$ cat config.mk
export PLATFORM = ihp-sg13g2
export DESIGN_NAME = pc_fetch_unit
export DESIGN_NICKNAME = d
export VERILOG_FILES = /design/src/rtl/pc_fetch_unit.sv
export SDC_FILE = /design/constraint.sdc
export NUM_CORES = 1
export LEC_CHECK = 0
export BUFFER_PORTS_ARGS = -buffer_cell sg13g2_buf_4
export CORE_ASPECT_RATIO = 1.1
export CORE_UTILIZATION = 47
export CTS_CLUSTER_DIAMETER = 100
export CTS_CLUSTER_SIZE = 5
export DETAILED_ROUTE_END_ITERATION = 8
export PLACE_DENSITY = 0.71
export SETUP_SLACK_MARGIN = 0.2
export SLEW_MARGIN = 0
export SYNTH_ARGS = -nofsm -noshare
export SYNTH_HDL_FRONTEND = slang
export SYNTH_SLANG_ARGS = --single-unit
$ cat constraint.sdc
create_clock -name clk -period 4.6 [get_ports clk]
set_input_delay 0.23 -clock clk [delete_from_list [all_inputs] [get_ports clk]]
set_output_delay 0.23 -clock clk [all_outputs]
set_load 0.005 [all_outputs]
$ cat src/rtl/pc_fetch_unit.sv
// ----------------------------------------------------------------------------
// pc_fetch_unit
//   Holds the program counter and fetches one instruction per pass from
//   instruction memory over a req/ack handshake. The fetched word is presented
//   to control_unit during EXEC. On the EXEC cycle without stall, the
//   pc_control decision returned by control_unit forms the next PC.
//
// Ports
//   clk, rst     rising-edge clock, synchronous active-high reset
//   imem_req     fetch request (high only in FETCH)
//   imem_addr    fetch address (always equals pc)
//   imem_rdata   instruction word, valid with imem_ack
//   imem_ack     memory returns imem_rdata this cycle
//   instruction  registered instruction to control_unit
//   instr_valid  high while in EXEC
//   pc           current program counter
//   pc_plus4     pc + 4, wraps modulo 2^32
//   pc_control   0001 jump, 0010 jump register, 0011 branch taken, else seq
//   rs_data      jump-register target
//   stall        holds EXEC; pc does not advance
//   fetch_err    sticky: fetch timed out waiting for imem_ack
//   align_err    sticky: a misaligned next-PC target was seen
// ----------------------------------------------------------------------------
module pc_fetch_unit #(
    parameter logic [31:0] RESET_PC       = 32'h0000_0000,
    parameter int unsigned TIMEOUT_CYCLES = 16
) (
    input  logic        clk,
    input  logic        rst,
    output logic        imem_req,
    output logic [31:0] imem_addr,
    input  logic [31:0] imem_rdata,
    input  logic        imem_ack,
    output logic [31:0] instruction,
    output logic        instr_valid,
    output logic [31:0] pc,
    output logic [31:0] pc_plus4,
    input  logic [3:0]  pc_control,
    input  logic [31:0] rs_data,
    input  logic        stall,
    output logic        fetch_err,
    output logic        align_err
);

    localparam int unsigned      CNT_W    = $clog2(TIMEOUT_CYCLES);
    localparam logic [CNT_W-1:0] CNT_LAST = CNT_W'(TIMEOUT_CYCLES - 1);

    typedef enum logic [1:0] {
        IDLE  = 2'd0,
        FETCH = 2'd1,
        RETRY = 2'd2,
        EXEC  = 2'd3
    } state_t;

    state_t           state;
    state_t           state_nxt;
    logic [CNT_W-1:0] wait_cnt;
    logic [31:0]      next_pc;
    logic [31:0]      next_pc_aligned;
    logic             next_pc_misaligned;

    // Next-PC selection; all arithmetic wraps silently modulo 2^32.
    function automatic logic [31:0] calc_next_pc(
        input logic [3:0]  ctl,
        input logic [31:0] pc4,
        input logic [31:0] instr,
        input logic [31:0] rs
    );
        case (ctl)
            4'b0001: calc_next_pc = {pc4[31:28], instr[25:0], 2'b00};
            4'b0010: calc_next_pc = rs;
            4'b0011: calc_next_pc = pc4 + {{14{instr[15]}}, instr[15:0], 2'b00};
            default: calc_next_pc = pc4;
        endcase
    endfunction

    // A misaligned target is forced down to the enclosing word.
    function automatic logic [31:0] word_align(input logic [31:0] addr);
        word_align = {addr[31:2], 2'b00};
    endfunction

    assign pc_plus4           = pc + 32'd4;
    assign next_pc            = calc_next_pc(pc_control, pc_plus4, instruction, rs_data);
    assign next_pc_aligned    = word_align(next_pc);
    assign next_pc_misaligned = |next_pc[1:0];

    assign imem_req    = (state == FETCH);
    assign imem_addr   = pc;
    assign instr_valid = (state == EXEC);

    always_comb begin
        state_nxt = state;
        case (state)
            IDLE:  state_nxt = FETCH;
            FETCH: begin
                if (imem_ack)
                    state_nxt = EXEC;
                else if (wait_cnt == CNT_LAST)
                    state_nxt = RETRY;
            end
            RETRY: state_nxt = FETCH;
            EXEC:  begin
                if (!stall)
                    state_nxt = FETCH;
            end
            default: state_nxt = IDLE;
        endcase
    end

    always_ff @(posedge clk) begin
        if (rst) begin
            state       <= IDLE;
            pc          <= RESET_PC;
            instruction <= 32'h0000_0000;
            wait_cnt    <= '0;
            fetch_err   <= 1'b0;
            align_err   <= 1'b0;
        end else begin
            state <= state_nxt;
            case (state)
                FETCH: begin
                    if (imem_ack) begin
                        instruction <= imem_rdata;
                        wait_cnt    <= '0;
                    end else if (wait_cnt == CNT_LAST) begin
                        fetch_err <= 1'b1;
                        wait_cnt  <= '0;
                    end else begin
                        wait_cnt <= wait_cnt + CNT_W'(1);
                    end
                end
                EXEC: begin
                    // pc_control and rs_data matter only on this edge.
                    if (!stall) begin
                        pc <= next_pc_aligned;
                        if (next_pc_misaligned)
                            align_err <= 1'b1;
                    end
                end
                default: ;
            endcase
        end
    end

endmodule
==> impl_metrics.env <==
export IMPL_r2r_slack_ns=0.85
export IMPL_p_leak_nw=656
export IMPL_drc=0
export IMPL_synth_area_per_cell_um2=12.4
export IMPL_fin_skew_ns=0.00331
export IMPL_first_global_vias=7479
export IMPL_die_x_um=187
export IMPL_crit_slowest_cell="a221oi_1"
export IMPL_die_h_um=202
export IMPL_start_kind="register"
export IMPL_wl_per_cell_um=27.4
export IMPL_critPathRequiredTime_ns=4.76
export IMPL_yosysWarnings=1
export IMPL_drive_above_1_share_pct=18.2
export IMPL_multi_input_area_mm2=0.00716
export IMPL_finalCritPeriodShare_pct=81.5
export IMPL_grt_max_degree=17
export IMPL_cts_sinks=70
export IMPL_post_cts_setup_buffers=0
export IMPL_grt_use_total_pct=11.7
export IMPL_final_nets=1272
export IMPL_sw_frac_of_total_pct=19.3
export IMPL_drtPass1Iterations=5
export IMPL_synth_mux_area_share_pct=3.22
export IMPL_syn2layout_area_growth_pct=31.3
export IMPL_vdd_drop_max_v=0.00484
export IMPL_antenna_found_initial=0
export IMPL_maxCapViolCount=0
export IMPL_max_freq_ghz=0.267
export IMPL_wl_um=33200
export IMPL_dr_first_iter_drc_count=582
export IMPL_ant_nets=0
export IMPL_hp_class="input pin to register"
export IMPL_synth_comb_area_leader="simple AND/OR/NAND/NOR gates"
export IMPL_powerDensity_mw_per_mm2=117
export IMPL_synth_top_area_share_pct=28.9
export IMPL_dpl_instance_area_mm2=0.0148
export IMPL_dpl_hpwl_um=27000
export IMPL_cts_tree="done"
export IMPL_synth_xor_area_share_pct=5.74
export IMPL_max_stage_delay_ns=0.64
export IMPL_crit_type="register to register"
export IMPL_violations="max-fanout violations"
export IMPL_crit_arrival_ns=3.91
export IMPL_cts_resized=0
export IMPL_htreeDepth=4
export IMPL_synth_area_leaders="dfrbpq_1 (29%), nand2_1 (8.2%), buf_1 (7.3%)"
export IMPL_setup_viol=0
export IMPL_power_clock_fraction_pct=41.8
export IMPL_switchingPower_w=0.000352
export IMPL_pwr_share_seq_pct=47.5
export IMPL_worstPathMaxFanout=8
export IMPL_max_clock_path_buffers=2
export IMPL_rsz0062_at_grt="no"
export IMPL_intPower_w=0.00147
export IMPL_synth_seq_cells=70
export IMPL_synth_simple_area_share_pct=31.7
export IMPL_slew_violations=0
export IMPL_r2r_end="imem_addr[23]"
export IMPL_endpoint_kind="register"
export IMPL_p_comb_share_pct=10.7
export IMPL_clk_pin_slew_worst_paths_ns=0.03
export IMPL_core_mm2=0.0246
export IMPL_r2r_start="imem_addr[5]"
export IMPL_whs_path_depth=3
export IMPL_final_common_cell="buf_4"
export IMPL_final_seq_area_mm2=0.00343
export IMPL_syn_area_mm2=0.0119
export IMPL_synth_compound_area_share_pct=19.6
export IMPL_fin_tns_setup_ns=0
export IMPL_vias_per_cell=6.10
export IMPL_clk_latency_ns=0.30
export IMPL_grt_ovfl_total=0
export IMPL_dieArea_mm2=0.0377
export IMPL_syn_inst=961
export IMPL_ios=204
export IMPL_antenna_cells=0
export IMPL_post_route_min_period_ns=3.75
export IMPL_portBuffers=197
export IMPL_layout_common_cells="buf_4 (197), nand2_1 (135), a21oi_1 (89), buf_1 (76), nor2_1 (71)"
export IMPL_maxSlewHeadroom_pct=69.3
export IMPL_grt_pass1_wl_um=50900
export IMPL_ys_seq_area_share_pct=28.9
export IMPL_drv_fanout=1
export IMPL_tap_cells=0
export IMPL_worst_slew_pin_slew_ns=0.769
export IMPL_numCtsBuffers=17
export IMPL_synth_top_cell_by_area="dfrbpq_1"
export IMPL_min_to="instruction[15]"
export IMPL_yosysUniqueCellTypes=36
export IMPL_fill_cells=1359
export IMPL_final_area_mm2=0.0156
export IMPL_rr_worst_depth=13
export IMPL_cts_root_buffer="buf_8"
export IMPL_place_congestion=0.567
export IMPL_crit_chain="nand4_1 -> nor4_2 -> xnor2_1 -> inv_4 -> a221oi_1 -> nand4_1 -> a22oi_1 -> nor4_2 -> a221oi_1 -> buf_1 -> mux2_1 -> mux2_1 -> a221oi_1"
export IMPL_rows=43
export IMPL_vias=7373
export IMPL_cpMostUsedCell="a221oi_1"
export IMPL_final_hold_viol_count=0
export IMPL_cts_hold_buf=0
export IMPL_hp_start="imem_rdata[15]"
export IMPL_outcome="complete, but fails checks"
export IMPL_start_util_pct=48.4
worst max-delay path, delay by kind of cell (launching register included):
kind | cells | cell delay [ns]
compound gates | 4 | 1.23
xor+xnor | 1 | 0.37
buf+inv | 2 | 0.38
flops | 1 | 0.27
mux | 2 | 0.34
simple gates | 4 | 1.03
final cells by class:
class                      count  area share (%)
tie                           76            3.54
sequential                    70            22.0
clock buffer                  17            4.80
multi-input combinational    718            45.9
clock inverter                10           0.349
inverter                      44            1.57
timing repair buffer         273            21.9
state kept, by name (all words and copies together) (netlist names):
| register | cells |
|---|---|
| wait_cnt | 4 |
| state | 2 |
| imem_addr | 30 |
| instruction | 32 |
| align_err | 1 |
| fetch_err | 1 |
cells in the mapped netlist:
cell	number
a21o_1	11
a21oi_1	89
a221oi_1	39
a22oi_1	27
and2_1	28
and3_1	6
and4_1	11
buf_1	120
buf_16	2
buf_2	1
buf_4	3
buf_8	1
dfrbpq_1	70
inv_1	43
inv_4	1
mux2_1	20
mux2_2	1
nand2_1	135
nand2b_1	23
nand3_1	45
nand3b_1	7
nand4_1	25
nor2_1	71
nor2b_1	8
nor3_1	25
nor3_2	1
nor4_1	18
nor4_2	3
o21ai_1	57
or2_1	12
or3_1	6
or4_1	3
tiehi	1
tielo	1
xnor2_1	37
xor2_1	10
kinds of logic (layout without fill, tap and decap cells):
kind of cell	Yosys count	count (layout)
compound gates	223	223
xor+xnor	47	47
flops	70	70
simple gates	427	427
mux	21	21
buf+inv	171	344
other cells	2	76
metal layers:
metal   track usage [%]  wire, um
Metal5                0         3
Metal2             27.5     16300
Metal4           0.0457      1190
Metal3             19.8     15600
through the flow:
stage / cells / setup slack, ns / hold WS [ns] / power, W / util, %
floorplan: 1035 / 2.00 / 0.260 / 0.000966 / -
global placement: 1181 / 1.06 / 0.275 / 0.00106 / 60.2
detailed placement: 1181 / 0.920 / 0.284 / 0.00107 / 60.2
CTS: 1208 / 0.897 / 0.0801 / 0.00183 / 63.5
global route: 1208 / 0.512 / 0.0636 / 0.00188 / 63.5
finish: 1208 / 0.850 / 0.101 / 0.00182 / 63.5
power by group through the flow:
stage                     logic, W  registers, W  clock network [W]
after global routing      0.000215      0.000868           0.000798
final                     0.000195      0.000866           0.000762
after floorplan           0.000102      0.000864                  0
after CTS                 0.000194      0.000866           0.000772
after global placement    0.000192      0.000872                  0
after detailed placement  0.000193      0.000873                  0
worst max-delay path by stage:
| stage | end | slack (ns) | from |
|---|---|---|---|
| 2_1_floorplan | imem_addr[24] | 2.00 | imem_addr[4] |
| 3_3_place_gp | imem_addr[23] | 1.06 | imem_addr[5] |
| 3_5_place_dp | imem_addr[23] | 0.92 | imem_addr[5] |
| 4_1_cts | imem_addr[23] | 0.90 | imem_addr[5] |
| 5_1_grt | imem_addr[23] | 0.51 | imem_addr[5] |
| 6_report | imem_addr[23] | 0.85 | imem_addr[5] |
Note: power is estimated with default switching activity, not from simulation.
